### config.mk
export PLATFORM = ihp-sg13g2
export DESIGN_NAME = pipe_hazard_ctrl
export DESIGN_NICKNAME = d
export VERILOG_FILES = /design/src/rtl/pipe_pkg.sv /design/src/rtl/sat_counter.sv /design/src/rtl/pipe_hazard_ctrl.sv
export SDC_FILE = /design/constraint.sdc
export NUM_CORES = 1
export LEC_CHECK = 0
export BUFFER_PORTS_ARGS = -buffer_cell sg13g2_buf_4
export CAP_MARGIN = 25
export CORE_MARGIN = 30
export CORE_UTILIZATION = 51
export CTS_CLUSTER_DIAMETER = 120
export DETAILED_ROUTE_END_ITERATION = 7
export HOLD_SLACK_MARGIN = 0.15
export PLACE_DENSITY = 0.81
export SYNTH_ARGS = -nofsm -noshare
export SYNTH_HDL_FRONTEND = slang
export SYNTH_SLANG_ARGS = --single-unit
### constraint.sdc
create_clock -name clk -period 1.3 [get_ports clk]
set_input_delay 0 -clock clk [delete_from_list [all_inputs] [get_ports clk]]
set_output_delay 0 -clock clk [all_outputs]
set_load 0.02 [all_outputs]
### src/rtl/pipe_pkg.sv
// ---------------------------------------------------------------------------
// pipe_pkg
// Shared definitions for the pipeline stall/flush sequencer: state encoding,
// register-index width, the per-cycle hazard action code and the helper
// functions that resolve hazard priority.
// ---------------------------------------------------------------------------
package pipe_pkg;

    localparam logic [1:0] ST_RUN    = 2'd0;
    localparam logic [1:0] ST_DSTALL = 2'd1;
    localparam logic [1:0] ST_HALT   = 2'd2;

    localparam int REG_W = 3;

    // One action per cycle. The outputs and the next state are both derived
    // from this code, so the two cannot disagree about which hazard won.
    typedef enum logic [2:0] {
        ACT_NONE     = 3'd0,
        ACT_FREEZE   = 3'd1,
        ACT_FLUSH    = 3'd2,
        ACT_IBUBBLE  = 3'd3,
        ACT_LOAD_USE = 3'd4,
        ACT_HALT     = 3'd5,
        ACT_DRAIN    = 3'd6
    } act_e;

    function automatic logic load_use_hit(
        input logic             memread,
        input logic [REG_W-1:0] rd,
        input logic [REG_W-1:0] rs,
        input logic             rs_valid,
        input logic [REG_W-1:0] rt,
        input logic             rt_valid
    );
        return memread & ((rs_valid & (rs == rd)) | (rt_valid & (rt == rd)));
    endfunction

    // Hazard priority while the pipe is running. A pending flush is treated
    // exactly like a fresh branch so it lands in the first unfrozen cycle.
    function automatic act_e run_priority(
        input logic dmem,
        input logic branch,
        input logic pend,
        input logic imem,
        input logic load_use,
        input logic halt
    );
        if (dmem)               return ACT_FREEZE;
        else if (branch | pend) return ACT_FLUSH;
        else if (imem)          return ACT_IBUBBLE;
        else if (load_use)      return ACT_LOAD_USE;
        else if (halt)          return ACT_HALT;
        else                    return ACT_NONE;
    endfunction

endpackage

### src/rtl/sat_counter.sv
// ---------------------------------------------------------------------------
// sat_counter
// Up-counter that sticks at all-ones instead of wrapping.
// Ports:
//   clk    - clock, rising edge
//   rst    - asynchronous active-low reset, clears the count
//   inc    - count one this cycle
//   count  - current value
// ---------------------------------------------------------------------------
module sat_counter #(
    parameter int CNT_W = 16
) (
    input  logic             clk,
    input  logic             rst,
    input  logic             inc,
    output logic [CNT_W-1:0] count
);

    localparam logic [CNT_W-1:0] ONE = {{(CNT_W-1){1'b0}}, 1'b1};

    always_ff @(posedge clk or negedge rst) begin
        if (!rst) begin
            count <= '0;
        end else if (inc && (count != '1)) begin
            count <= count + ONE;
        end
    end

endmodule

### src/rtl/pipe_hazard_ctrl.sv
// ---------------------------------------------------------------------------
// pipe_hazard_ctrl
// Central stall/flush sequencer for the 5-stage pipeline. Turns hazard inputs
// into PC / IF/ID / ID/EX write enables, flushes and the IF/ID stall tag.
//
//   state     | meaning
//   ----------+-----------------------------------------------------------
//   ST_RUN    | normal issue, hazards resolved by priority
//   ST_DSTALL | data memory busy, whole pipe frozen; branches remembered
//   ST_HALT   | HALT retired from ID; PC/IF/ID frozen, EX drains bubbles
//
// Ports:
//   clk, rst                      - clock, async active-low reset
//   dmem_stall, imem_stall        - memory not-ready indications
//   branch_taken                  - EX resolved a taken branch/jump
//   idex_memread, idex_rd         - load in ID/EX and its destination
//   ifid_rs/rt(_valid)            - sources read by the instruction in IF/ID
//   halt_id                       - HALT decoded in ID
//   pc_write, ifid_write, idex_write - register load enables
//   ifid_flush, idex_flush        - load NOP / bubble
//   ifid_stall                    - bubble tag into IF/ID
//   halted                        - pipeline permanently stopped
//   stall_cnt                     - saturating count of frozen-PC cycles
// ---------------------------------------------------------------------------
module pipe_hazard_ctrl
    import pipe_pkg::*;
#(
    parameter int CNT_W = 16
) (
    input  logic             clk,
    input  logic             rst,
    input  logic             dmem_stall,
    input  logic             imem_stall,
    input  logic             branch_taken,
    input  logic             idex_memread,
    input  logic [REG_W-1:0] idex_rd,
    input  logic [REG_W-1:0] ifid_rs,
    input  logic [REG_W-1:0] ifid_rt,
    input  logic             ifid_rs_valid,
    input  logic             ifid_rt_valid,
    input  logic             halt_id,
    output logic             pc_write,
    output logic             ifid_write,
    output logic             ifid_flush,
    output logic             ifid_stall,
    output logic             idex_write,
    output logic             idex_flush,
    output logic             halted,
    output logic [CNT_W-1:0] stall_cnt
);

    logic [1:0] state;
    logic [1:0] next_state;
    logic       flush_pend;
    logic       next_flush_pend;
    logic       load_use;
    logic       stall_inc;
    act_e       act;

    assign load_use = load_use_hit(idex_memread, idex_rd, ifid_rs, ifid_rs_valid,
                                   ifid_rt, ifid_rt_valid);

    // DSTALL resolves like RUN: while dmem_stall holds, the freeze wins;
    // the cycle it drops, normal priority (including a pending flush) applies.
    // Outputs are forced to the idle defaults while reset is asserted.
    always_comb begin
        act = ACT_NONE;
        if (rst) begin
            case (state)
                ST_RUN,
                ST_DSTALL: act = run_priority(dmem_stall, branch_taken, flush_pend,
                                              imem_stall, load_use, halt_id);
                ST_HALT:   act = ACT_DRAIN;
                default:   act = ACT_NONE;
            endcase
        end
    end

    always_ff @(posedge clk or negedge rst) begin
        if (!rst) begin
            state      <= ST_RUN;
            flush_pend <= 1'b0;
        end else begin
            state      <= next_state;
            flush_pend <= next_flush_pend;
        end
    end

    always_comb begin
        next_state      = ST_RUN;
        next_flush_pend = flush_pend;
        case (act)
            ACT_FREEZE: begin
                next_state = ST_DSTALL;
                if (branch_taken) begin
                    next_flush_pend = 1'b1;
                end
            end
            ACT_FLUSH: begin
                next_flush_pend = 1'b0;
            end
            ACT_HALT,
            ACT_DRAIN: begin
                next_state = ST_HALT;
            end
            default: begin
                next_state = ST_RUN;
            end
        endcase
    end

    always_comb begin
        pc_write   = 1'b1;
        ifid_write = 1'b1;
        idex_write = 1'b1;
        ifid_flush = 1'b0;
        ifid_stall = 1'b0;
        idex_flush = 1'b0;
        case (act)
            ACT_FREEZE: begin
                pc_write   = 1'b0;
                ifid_write = 1'b0;
                idex_write = 1'b0;
            end
            ACT_FLUSH: begin
                ifid_flush = 1'b1;
                idex_flush = 1'b1;
            end
            ACT_IBUBBLE: begin
                pc_write   = 1'b0;
                ifid_flush = 1'b1;
                ifid_stall = 1'b1;
            end
            ACT_LOAD_USE: begin
                pc_write   = 1'b0;
                ifid_write = 1'b0;
                idex_flush = 1'b1;
            end
            ACT_HALT: begin
                pc_write   = 1'b0;
                ifid_write = 1'b0;
            end
            ACT_DRAIN: begin
                pc_write   = 1'b0;
                ifid_write = 1'b0;
                idex_flush = 1'b1;
            end
            default: begin
                pc_write   = 1'b1;
            end
        endcase
    end

    assign halted    = (state == ST_HALT);
    assign stall_inc = ~pc_write & (state != ST_HALT);

    sat_counter #(
        .CNT_W (CNT_W)
    ) u_stall_cnt (
        .clk   (clk),
        .rst   (rst),
        .inc   (stall_inc),
        .count (stall_cnt)
    );

endmodule

### ihp-sg13g2_excerpts/config.mk
# Some lines of ihp-sg13g2/config.mk
# The design's config.mk overrides what is set with ?=.
export DONT_USE_CELLS += \
sg13g2_lgcp_1 \
sg13g2_sighold \
sg13g2_slgcp_1 \
sg13g2_dfrbp_2
export MIN_ROUTING_LAYER    ?= Metal2
export MAX_ROUTING_LAYER    ?= Metal5
### ihp-sg13g2_excerpts/tech.lef
# Some lines of ihp-sg13g2/lef/sg13g2_tech.lef
LAYER Metal2
  TYPE ROUTING ;
  DIRECTION VERTICAL ;
  PITCH 0.48 ;
  WIDTH 0.20 ;
END Metal2
LAYER Metal3
  TYPE ROUTING ;
  DIRECTION HORIZONTAL ;
  PITCH 0.42 ;
  WIDTH 0.20 ;
END Metal3
LAYER Metal4
  TYPE ROUTING ;
  DIRECTION VERTICAL ;
  PITCH 0.48 ;
  WIDTH 0.20 ;
END Metal4
LAYER Metal5
  TYPE ROUTING ;
  DIRECTION HORIZONTAL ;
  PITCH 0.42 ;
  WIDTH 0.20 ;
END Metal5
# Some lines of ihp-sg13g2/lef/sg13g2_stdcell.lef
SITE CoreSite
  CLASS CORE ;
  SIZE 0.48 BY 3.78 ;
END CoreSite
### ihp-sg13g2_excerpts/setRC.tcl
# Some lines of ihp-sg13g2/setRC.tcl
# kohm/um and pF/um, for estimates until the routed wires are extracted.
set_layer_rc -layer Metal2 -resistance 2.53519E-03 -capacitance 1.69121E-04
set_layer_rc -layer Metal3 -resistance 1.54329E-03 -capacitance 1.82832E-04
set_layer_rc -layer Metal4 -resistance 6.31424E-04 -capacitance 1.66454E-04
set_layer_rc -layer Metal5 -resistance 6.84051E-04 -capacitance 8.57431E-05
set_wire_rc -signal -resistance 2.07259E-03 -capacitance 1.73072E-04
set_wire_rc -clock -resistance 2.48603E-03 -capacitance 1.44812E-04
### ihp-sg13g2_excerpts/cells.lib
/* Parts of the Liberty data used for synthesis and timing (excerpt, values as in the source). It
   holds, for a selection of cell families, the type with the most total area after synthesis of the
   first run. It also covers part of the worst setup path after synthesis of the first run. Some of
   that path's arcs have their delay table, in full. The other tables are samples, cut to their
   first index points. Everything else is left out. */
/* ihp-sg13g2/lib/sg13g2_stdcell_typ_1p20V_25C.lib */
library (sg13g2_stdcell_typ_1p20V_25C) {
  delay_model : table_lookup;
  capacitive_load_unit (1,pf);
  leakage_power_unit : "1pW";
  time_unit : "1ns";
  voltage_unit : "1V";
  nom_temperature : 25;
  nom_voltage : 1.2;
  operating_conditions (sg13g2_stdcell_typ_1p20V_25C) {
    process : 1;
    temperature : 25;
    voltage : 1.2;
  }
  lu_table_template (TIMING_DELAY_7x7ds1) {
    variable_1 : input_net_transition;
    variable_2 : total_output_net_capacitance;
  }
  power_lut_template (passive_POWER_7x1ds1) {
    variable_1 : input_transition_time;
  }
  cell (sg13g2_a21oi_1) {
    area : 9.072;
    cell_leakage_power : 114.477;
    pin (Y) {
      direction : "output";
      function : "!((A1*A2)+B1)";
    }
    pin (A1) {
      direction : "input";
      capacitance : 0.00301392;
    }
    pin (A2) {
      direction : "input";
      capacitance : 0.00304949;
    }
    pin (B1) {
      direction : "input";
      capacitance : 0.00287829;
    }
  }
  cell (sg13g2_and2_1) {
    area : 9.072;
    cell_leakage_power : 137.61;
    pin (X) {
      direction : "output";
      function : "(A*B)";
    }
    pin (A) {
      direction : "input";
      capacitance : 0.00254256;
    }
    pin (B) {
      direction : "input";
      capacitance : 0.00253612;
    }
  }
  cell (sg13g2_dfrbpq_1) {
    area : 48.9888;
    cell_leakage_power : 510.516;
    pin (Q) {
      direction : "output";
      function : "IQ";
      timing () {
        related_pin : "CLK";
        timing_sense : non_unate;
        timing_type : rising_edge;
        cell_rise (TIMING_DELAY_7x7ds1) {
          index_1 ("0.0186, 0.0966, 0.174, 0.3294, 0.6408, 1.263, 2.5074");
          index_2 ("0.001, 0.0234, 0.039, 0.0648, 0.108, 0.18, 0.3");
          values ( \
            "0.156312, 0.221556, 0.264872, 0.336742, 0.456284, 0.655461, 0.98727", \
            "0.193883, 0.259702, 0.303134, 0.374646, 0.494267, 0.693571, 1.02603", \
            "0.219552, 0.28525, 0.328671, 0.400172, 0.519756, 0.718981, 1.05283", \
            "0.258003, 0.323679, 0.367198, 0.438686, 0.558207, 0.75734, 1.0894", \
            "0.313349, 0.378983, 0.422406, 0.494019, 0.613563, 0.812697, 1.14462", \
            "0.389671, 0.455303, 0.498808, 0.570266, 0.689911, 0.889149, 1.22102", \
            "0.492522, 0.55849, 0.601935, 0.673454, 0.793027, 0.992345, 1.32417" \
          );
        }
      }
    }
    pin (CLK) {
      direction : "input";
      capacitance : 0.00276968;
      internal_power () {
        rise_power (passive_POWER_7x1ds1) {
          index_1 ("0.0186, 0.0966, 0.174");
          values ( \
            "0.0110468, 0.0106605, 0.0106869" \
          );
        }
      }
    }
    pin (D) {
      direction : "input";
      capacitance : 0.00141962;
    }
    pin (RESET_B) {
      direction : "input";
      capacitance : 0.00508666;
    }
    ff (IQ,IQN) {
      clear : "RESET_B'";
      clocked_on : "CLK";
      next_state : "D";
    }
  }
  cell (sg13g2_nand4_1) {
    area : 10.8864;
    cell_leakage_power : 91.5718;
    pin (Y) {
      direction : "output";
      function : "!(A*B*C*D)";
      timing () {
        related_pin : "D";
        timing_sense : negative_unate;
        timing_type : combinational;
        cell_fall (TIMING_DELAY_7x7ds1) {
          index_1 ("0.0186, 0.0966, 0.174, 0.3294, 0.6408, 1.263, 2.5074");
          index_2 ("0.001, 0.0234, 0.039, 0.0648, 0.108, 0.18, 0.3");
          values ( \
            "0.0829563, 0.26089, 0.383439, 0.585524, 0.924268, 1.4886, 2.429", \
            "0.108794, 0.289985, 0.412895, 0.615797, 0.954387, 1.51909, 2.45905", \
            "0.1265, 0.313436, 0.436884, 0.639755, 0.978807, 1.54337, 2.48389", \
            "0.15249, 0.354015, 0.480567, 0.684932, 1.02435, 1.58912, 2.53059", \
            "0.187634, 0.422377, 0.557601, 0.77073, 1.11463, 1.68012, 2.62139", \
            "0.228723, 0.531543, 0.685669, 0.918641, 1.28188, 1.86062, 2.80524", \
            "0.284925, 0.693449, 0.885356, 1.15815, 1.56272, 2.18255, 3.1595" \
          );
        }
      }
    }
    pin (A) {
      direction : "input";
      capacitance : 0.00287103;
    }
    pin (B) {
      direction : "input";
      capacitance : 0.00301034;
    }
    pin (C) {
      direction : "input";
      capacitance : 0.00302907;
    }
    pin (D) {
      direction : "input";
      capacitance : 0.00299934;
    }
  }
  cell (sg13g2_xnor2_1) {
    area : 14.5152;
    cell_leakage_power : 194.767;
    pin (Y) {
      direction : "output";
      function : "!(A^B)";
    }
    pin (A) {
      direction : "input";
      capacitance : 0.00562179;
    }
    pin (B) {
      direction : "input";
      capacitance : 0.00508831;
    }
  }
}
* Use of the excerpt's cells after synthesis of the first run
** Cells by type
- dfrbpq_1 :: count 19, total area 930.8 um2
- xnor2_1 :: count 19, total area 275.8 um2
- nand4_1 :: count 16, total area 174.2 um2
- and2_1 :: count 8, total area 72.6 um2
- a21oi_1 :: count 6, total area 54.4 um2
- types not in the excerpt (18) :: count 49, total area 477.2 um2
- total :: count 117, total area 1985.0 um2

* Cell delays on the worst setup path before layout of the first run
Ideal clock, no wire load.
** Start of the path
- Path type :: register to register
- Clock arrival at the launching flip-flop :: 0.0000 ns
** Arc by arc
- dfrbpq_1 :: timing arc CLK to Q, transitions rise to rise, slew at the input 0.0000 ns, load 0.0333 pF, cell delay 0.2398 ns
- and3_1 :: timing arc A to X, transitions rise to rise, slew at the input 0.1426 ns, load 0.0082 pF, cell delay 0.1604 ns
- nand4_1 :: timing arc C to Y, transitions rise to fall, slew at the input 0.0546 ns, load 0.0112 pF, cell delay 0.1734 ns
- nor3_2 :: timing arc B to Y, transitions fall to rise, slew at the input 0.1696 ns, load 0.0218 pF, cell delay 0.2031 ns
- nand4_1 :: timing arc D to Y, transitions rise to fall, slew at the input 0.1812 ns, load 0.0050 pF, cell delay 0.1612 ns
- mux2_1 :: timing arc S to X, transitions fall to rise, slew at the input 0.1088 ns, load 0.0014 pF, cell delay 0.1534 ns
** At the end point
- Arrival time :: 1.0913 ns
- Data required time :: 1.1808 ns
- Setup slack :: 0.0895 ns

==> run_results.csv, run 1 <==
group,metric,value,unit
layout,fin_cells,182,
sta,tightestPinTransition,216,ps
power_and_ir_drop,p_leak,78.2,nW
drt,routedWlPerCell,27.2,um
die,tap-cell-count,0,
die,die-height,122,um
placed_design,dp_cells,165,
synth,synth_cell_types,23,
critical_path,required,1370,ps
power_and_ir_drop,powerDensity,563,nW/um2
synth,ys_seq_area_share,46.9,%
critical_path,cp_max_fo,5,
layout,seqCellArea,934,um2
synth,avgSynthCellArea,17.0,um2
global_routing,grt_max_degree,9,
placed_design,numPortBuffers,40,
worst_hold_path,min_path_type,"in -> reg",
sta,finalSetupViolations,0,
synth,syn-num-nets,135,
clocking,cts_inserted_buffers,5,
die,num_io_pins,41,
global_routing,grt_pass1_vias,1059,
layout,multiInputGateArea,1020,um2
placed_design,post-dp-hpwl,3.89,mm
layout,final_nets,201,
drt,first_iter_violations,49,
global_routing,grt_antenna_before_repair,0,
sta,tns,0,ps
die,die_area,15000,um2
placed_design,place.gp.congestion,0.561,
layout,antenna_cells,0,
clocking,cts_tree,"done",
drt,drc_errors,0,
clocking,cts.sinks,19,
drt,ant_nets,0,
sta,hold_violations,0,
critical_path,worst_setup_path_end_kind,"flop",
die,die_x,122,um
synth,netlist_instances,117,
layout,syn2layout_area_growth,42.2,%
drt,drtPass1Iterations,4,
global_routing,track_usage,4.65,%
sta,period_share,98.7,%
drt,totalWireLength,4.95,mm
sta,clock.fmax,0.780,GHz
synth,synth-seq-cells,19,
clocking,insertion_delay,190,ps
die,num_rows,16,
critical_path,arrival,1360,ps
die,start_util,53.0,%
critical_path,critPathLaunchType,"input pin",
outcome,status,"finished clean",
synth,synth.cell_area,1980,um2
sta,maxSlewViolCount,0,
global_routing,grt_overflow,0,
drt,vias,1076,
layout,fillers,171,
synth,ys_warn_count,1,
sta,min_period,1280,ps
sta,drv_fanout,0,
clocking,clock_path_buffers,2,
layout,final_layout_size_suffix_gt1_share,30.8,%
power_and_ir_drop,ir_drop,3750,uV
flow_run,maxCapViolations,0,
global_routing,grt_pass1_wl,7.22,mm
clocking,root_buffer,"buf_2",
clocking,clk_pin_slew,60,ps
critical_path,crit_type,"in -> reg",
sta,skew,8.03,ps
clocking,htreeDepth,2,
drt,drt-vias-per-instance,5.91,
die,core_area,3740,um2
sta,slew_headroom,91.4,%
layer usage:
metal | global-route usage [%] | wire length, um | vias up
Metal5 | 0 | 0 | -
Metal4 | 0 | 193 | 0
Metal3 | 7.14 | 2140 | 26
Metal2 | 12.0 | 2620 | 488
Metal1 | - | - | 562
layout make-up:
| cell class | count | share of cell area [%] |
|---|---|---|
| Sequential cell | 19 | 33.1 |
| Multi-Input combinational cell | 91 | 36.2 |
| Clock buffer | 5 | 1.61 |
| Inverter | 4 | 0.771 |
| Timing Repair Buffer | 62 | 28.1 |
| Clock inverter | 1 | 0.193 |
critical path, cell delays in order:
cell and delay (ps):
dlygate4sd3_1 370, buf_4 90, nor2_1 150, a21oi_1 190, nor3_2 170, buf_2 130, nand4_1 150, xnor2_1 120
worst paths after layout:
| check | depth (start not counted) | endpoint | slack, ps | start |
|---|---|---|---|---|
| max | 8 | u_stall_cnt.count[8]$_DFFE_PN0P_ | 20 | branch_taken |
| min | 4 | state[1]$_DFF_PN0_ | 170 | idex_memread |
| max reg2reg | 6 | u_stall_cnt.count[8]$_DFFE_PN0P_ | 30 | u_stall_cnt.count[3]$_DFFE_PN0P_ |
| min reg2reg | 1 | u_stall_cnt.count[4]$_DFFE_PN0P_ | 290 | u_stall_cnt.count[4]$_DFFE_PN0P_ |
| max in group asynchronous | 4 | u_stall_cnt.count[7]$_DFFE_PN0P_ | 510 | rst |
| min in group asynchronous | 2 | state[1]$_DFF_PN0_ | 380 | rst |
report_power, final:
| group | internal [mW] | total (mW) | switching (mW) |
|---|---|---|---|
| combinational | 0.214 | 0.414 | 0.199 |
| sequential | 0.922 | 0.973 | 0.0507 |
| clock | 0.0788 | 0.204 | 0.125 |
cell usage after synthesis (all sizes together):
cell type | n | area (um2)
a21o | 2 | 25.4
nor2b | 2 | 18.1
or3 | 2 | 29.0
mux2 | 2 | 36.3
nand2 | 3 | 21.8
xnor2 | 19 | 276
and3 | 4 | 50.8
o21ai | 5 | 45.4
dfrbpq | 19 | 931
nor2 | 7 | 50.8
a21oi | 6 | 54.4
and4 | 1 | 14.5
nand4 | 16 | 174
nor4 | 1 | 10.9
buf | 3 | 25.4
nand3 | 5 | 45.4
nand2b | 3 | 27.2
and2 | 9 | 83.5
nor3 | 4 | 43.5
inv | 4 | 21.8
logic make-up (layout without fill, tap and decap cells):
logic type,count (synthesis),in the layout,share of synthesized area [%]
AO/OA/AOI/OAI,13,13,6.31
multiplexers,2,2,1.83
flip-flops,19,19,46.9
buffers and inverters,7,72,2.38
XOR/XNOR,19,19,13.9
AND/OR/NAND/NOR,57,57,28.7
stage by stage:
stage | power, mW | hold slack, ps | util, % | cell area [um2] | setup slack (ps)
final | 1.59 | 175 | 75.4 | 2820 | 17.4
after floorplan | 1.15 | 97.0 | - | 1980 | 89.5
after global placement | 1.36 | 193 | 70.2 | 2630 | 108
after detailed placement | 1.38 | 194 | 70.2 | 2630 | 37.5
after global routing | 1.65 | 175 | 75.4 | 2820 | -34.7
after CTS | 1.59 | 164 | 73.7 | 2760 | 16.0
sequential cells by signal, summed over array words and instances, names as in the netlist:
signal,flops
flush_pend,1
u_stall_cnt.count,16
state,2
timing repair:
item,in CTS,in global routing
setup endpoints to repair,0,17
setup buffers,0,6
hold buffers,5,0
gates resized for setup,0,6
hold endpoints to repair,6,0
cell usage in the layout, fill, tap and decap left out, drive strengths merged:
cell type    instances
a21o                 2
a21oi                6
and2                 9
and3                 4
and4                 1
buf                 62
dfrbpq              19
dlygate4sd3          5
inv                  5
mux2                 2
nand2                3
nand2b               3
nand3                5
nand4               16
nor2                 7
nor2b                2
nor3                 4
nor4                 1
o21ai                5
or3                  2
xnor2               19
Note: power is estimated with default switching activity, not from simulation.
==> inputs of run 2 (changes only) <==
==> constraint.sdc (replaced) <==
create_clock -name clk -period 1.3 [get_ports clk]
set_input_delay 0.26 -clock clk [delete_from_list [all_inputs] [get_ports clk]]
set_output_delay 0.26 -clock clk [all_outputs]
set_load 0.02 [all_outputs]
==> run_results.csv, run 2 (synthesized netlist as in run 1, its figures left out) <==
group,metric,value,unit
outcome,status,"finished, violations left",
outcome,violations,"negative setup slack",
flow_run,maxCapViolations,0,
drt,routedWlPerCell,28.8,um
sta,min_period,1500,ps
critical_path,critPathLaunchType,"input pin",
critical_path,cp_max_fo,4,
drt,wl_metal2,2.99,mm
placed_design,place_ws,-118,ps
sta,drv_fanout,0,
layout,final_layout_size_suffix_gt1_share,33.2,%
drt,drt-vias-per-instance,6.04,
die,die_area,15000,um2
clocking,ctsHoldBuffers,0,
placed_design,placed_area,2730,um2
die,die-height,122,um
critical_path,crit_type,"in -> out",
drt,drtPass1Iterations,4,
sta,clock.fmax,0.665,GHz
clocking,htreeDepth,2,
power_and_ir_drop,ir_drop,4060,uV
global_routing,grt_pass1_vias,1164,
drt,ant_nets,0,
power_and_ir_drop,p_leak,74.0,nW
die,num_io_pins,41,
sta,hold_ws,261,ps
drt,vias,1166,
clocking,clk_pin_slew,60,ps
global_routing,grt_max_degree,9,
sta,skew,6.02,ps
global_routing,grt_overflow,0,
placed_design,dp_cells,176,
clocking,cts_inserted_buffers,5,
die,core_area,3740,um2
layout,fin_cells,193,
critical_path,required,1040,ps
clocking,cts.sinks,19,
drt,drc_errors,0,
global_routing,grt_antenna_before_repair,0,
sta,rsz0062_at_grt,"yes",
sta,worst_slack,-204,ps
die,num_rows,16,
sta,maxSlewViolCount,0,
sta,hold_violations,0,
global_routing,grt_pass1_wl,8.03,mm
layout,top_register,"u_stall_cnt.count",
drt,first_iter_violations,104,
die,start_util,53.0,%
worst_hold_path,min_path_type,"in -> reg",
layout,antenna_cells,0,
drt,wl_metal4,282,um
power_and_ir_drop,powerDensity,537,nW/um2
die,die_x,122,um
placed_design,post-dp-hpwl,4.28,mm
layout,layout_common_cells,"buf_4, buf_1, xnor2_1, dfrbpq_1, nand4_1",
critical_path,arrival,1240,ps
drt,metal3WireLength,2.29,mm
global_routing,track_usage,5.10,%
sta,finalSetupViolations,20,
die,tap-cell-count,0,
layout,syn2layout_area_growth,51.2,%
clocking,cts_tree,"done",
drt,totalWireLength,5.57,mm
layout,final_common_cell,"buf_4",
sta,tightestPinTransition,233,ps
sta,period_share,116,%
placed_design,numPortBuffers,40,
layout,largest_reg_flops,16,
critical_path,worst_setup_path_end_kind,"primary output",
clocking,insertion_delay,190,ps
layout,final_cell_area,3000,um2
layout,reg_top3,"u_stall_cnt.count: 16 flops, state: 2 flops, flush_pend: 1 flops",
drt,top_layer,"Metal4",
placed_design,place.gp.congestion,0.555,
sta,slew_headroom,90.7,%
clocking,clock_path_buffers,2,
clocking,root_buffer,"buf_2",
layout,final_nets,212,
==> run 2: per-stage QoR <==
stage / power, mW / utilization [%] / TNS [ps]
final: 1.61 / 80.1 / -2760
after global routing: 1.68 / 80.1 / -4130
after CTS: 1.62 / 78.9 / -116
after detailed placement: 1.40 / 72.8 / -896
after global placement: 1.38 / 72.8 / -51.3
after floorplan: 1.15 / - / 0
==> run 2: area by class of cell <==
cell class                 instances  area (um2)
sequential                        19         934
fill                             152         744
timing repair buffer              73         963
clock inverter                     1        5.44
inverter                           4        21.8
multi-input combinational         91        1030
clock buffer                       5        45.4
==> run 2: per-layer routing <==
metal	up-vias	track usage, %
Metal5	-	0
Metal4	0	0.258
Metal3	54	7.44
Metal2	530	13.5
Metal1	582	-
==> run 2: report_power, final <==
group / internal [mW] / switching (mW)
logic: 0.234 / 0.215
registers: 0.918 / 0.0443
clock network: 0.0787 / 0.122
==> run 2: critical path, stage by stage <==
cell and delay [ps]:
buf_16 60, xnor2_1 110, nand4_1 190, buf_1 120
a21oi_2 90, o21ai_1 80, buf_2 100, o21ai_1 100
buf_4 130
==> run 2: final timing paths <==
path	startpoint	endpoint	slack, ps	cells after the start
max	idex_rd[0]	ifid_write	-200	9
min	dmem_stall	state[0]$_DFF_PN0_	260	3
max reg2reg	u_stall_cnt.count[1]$_DFFE_PN0P_	u_stall_cnt.count[4]$_DFFE_PN0P_	10	6
min reg2reg	u_stall_cnt.count[6]$_DFFE_PN0P_	u_stall_cnt.count[6]$_DFFE_PN0P_	300	1
max in group asynchronous	rst	u_stall_cnt.count[13]$_DFFE_PN0P_	410	4
min in group asynchronous	rst	u_stall_cnt.count[3]$_DFFE_PN0P_	370	2
==> run 2: timing repair <==
| action | 4_1_cts | 5_1_grt |
|---|---|---|
| resized for setup | 15 | 3 |
| setup endpoints to repair | 7 | 21 |
| pin swaps | 13 | 7 |
| setup buffers | 9 | 3 |
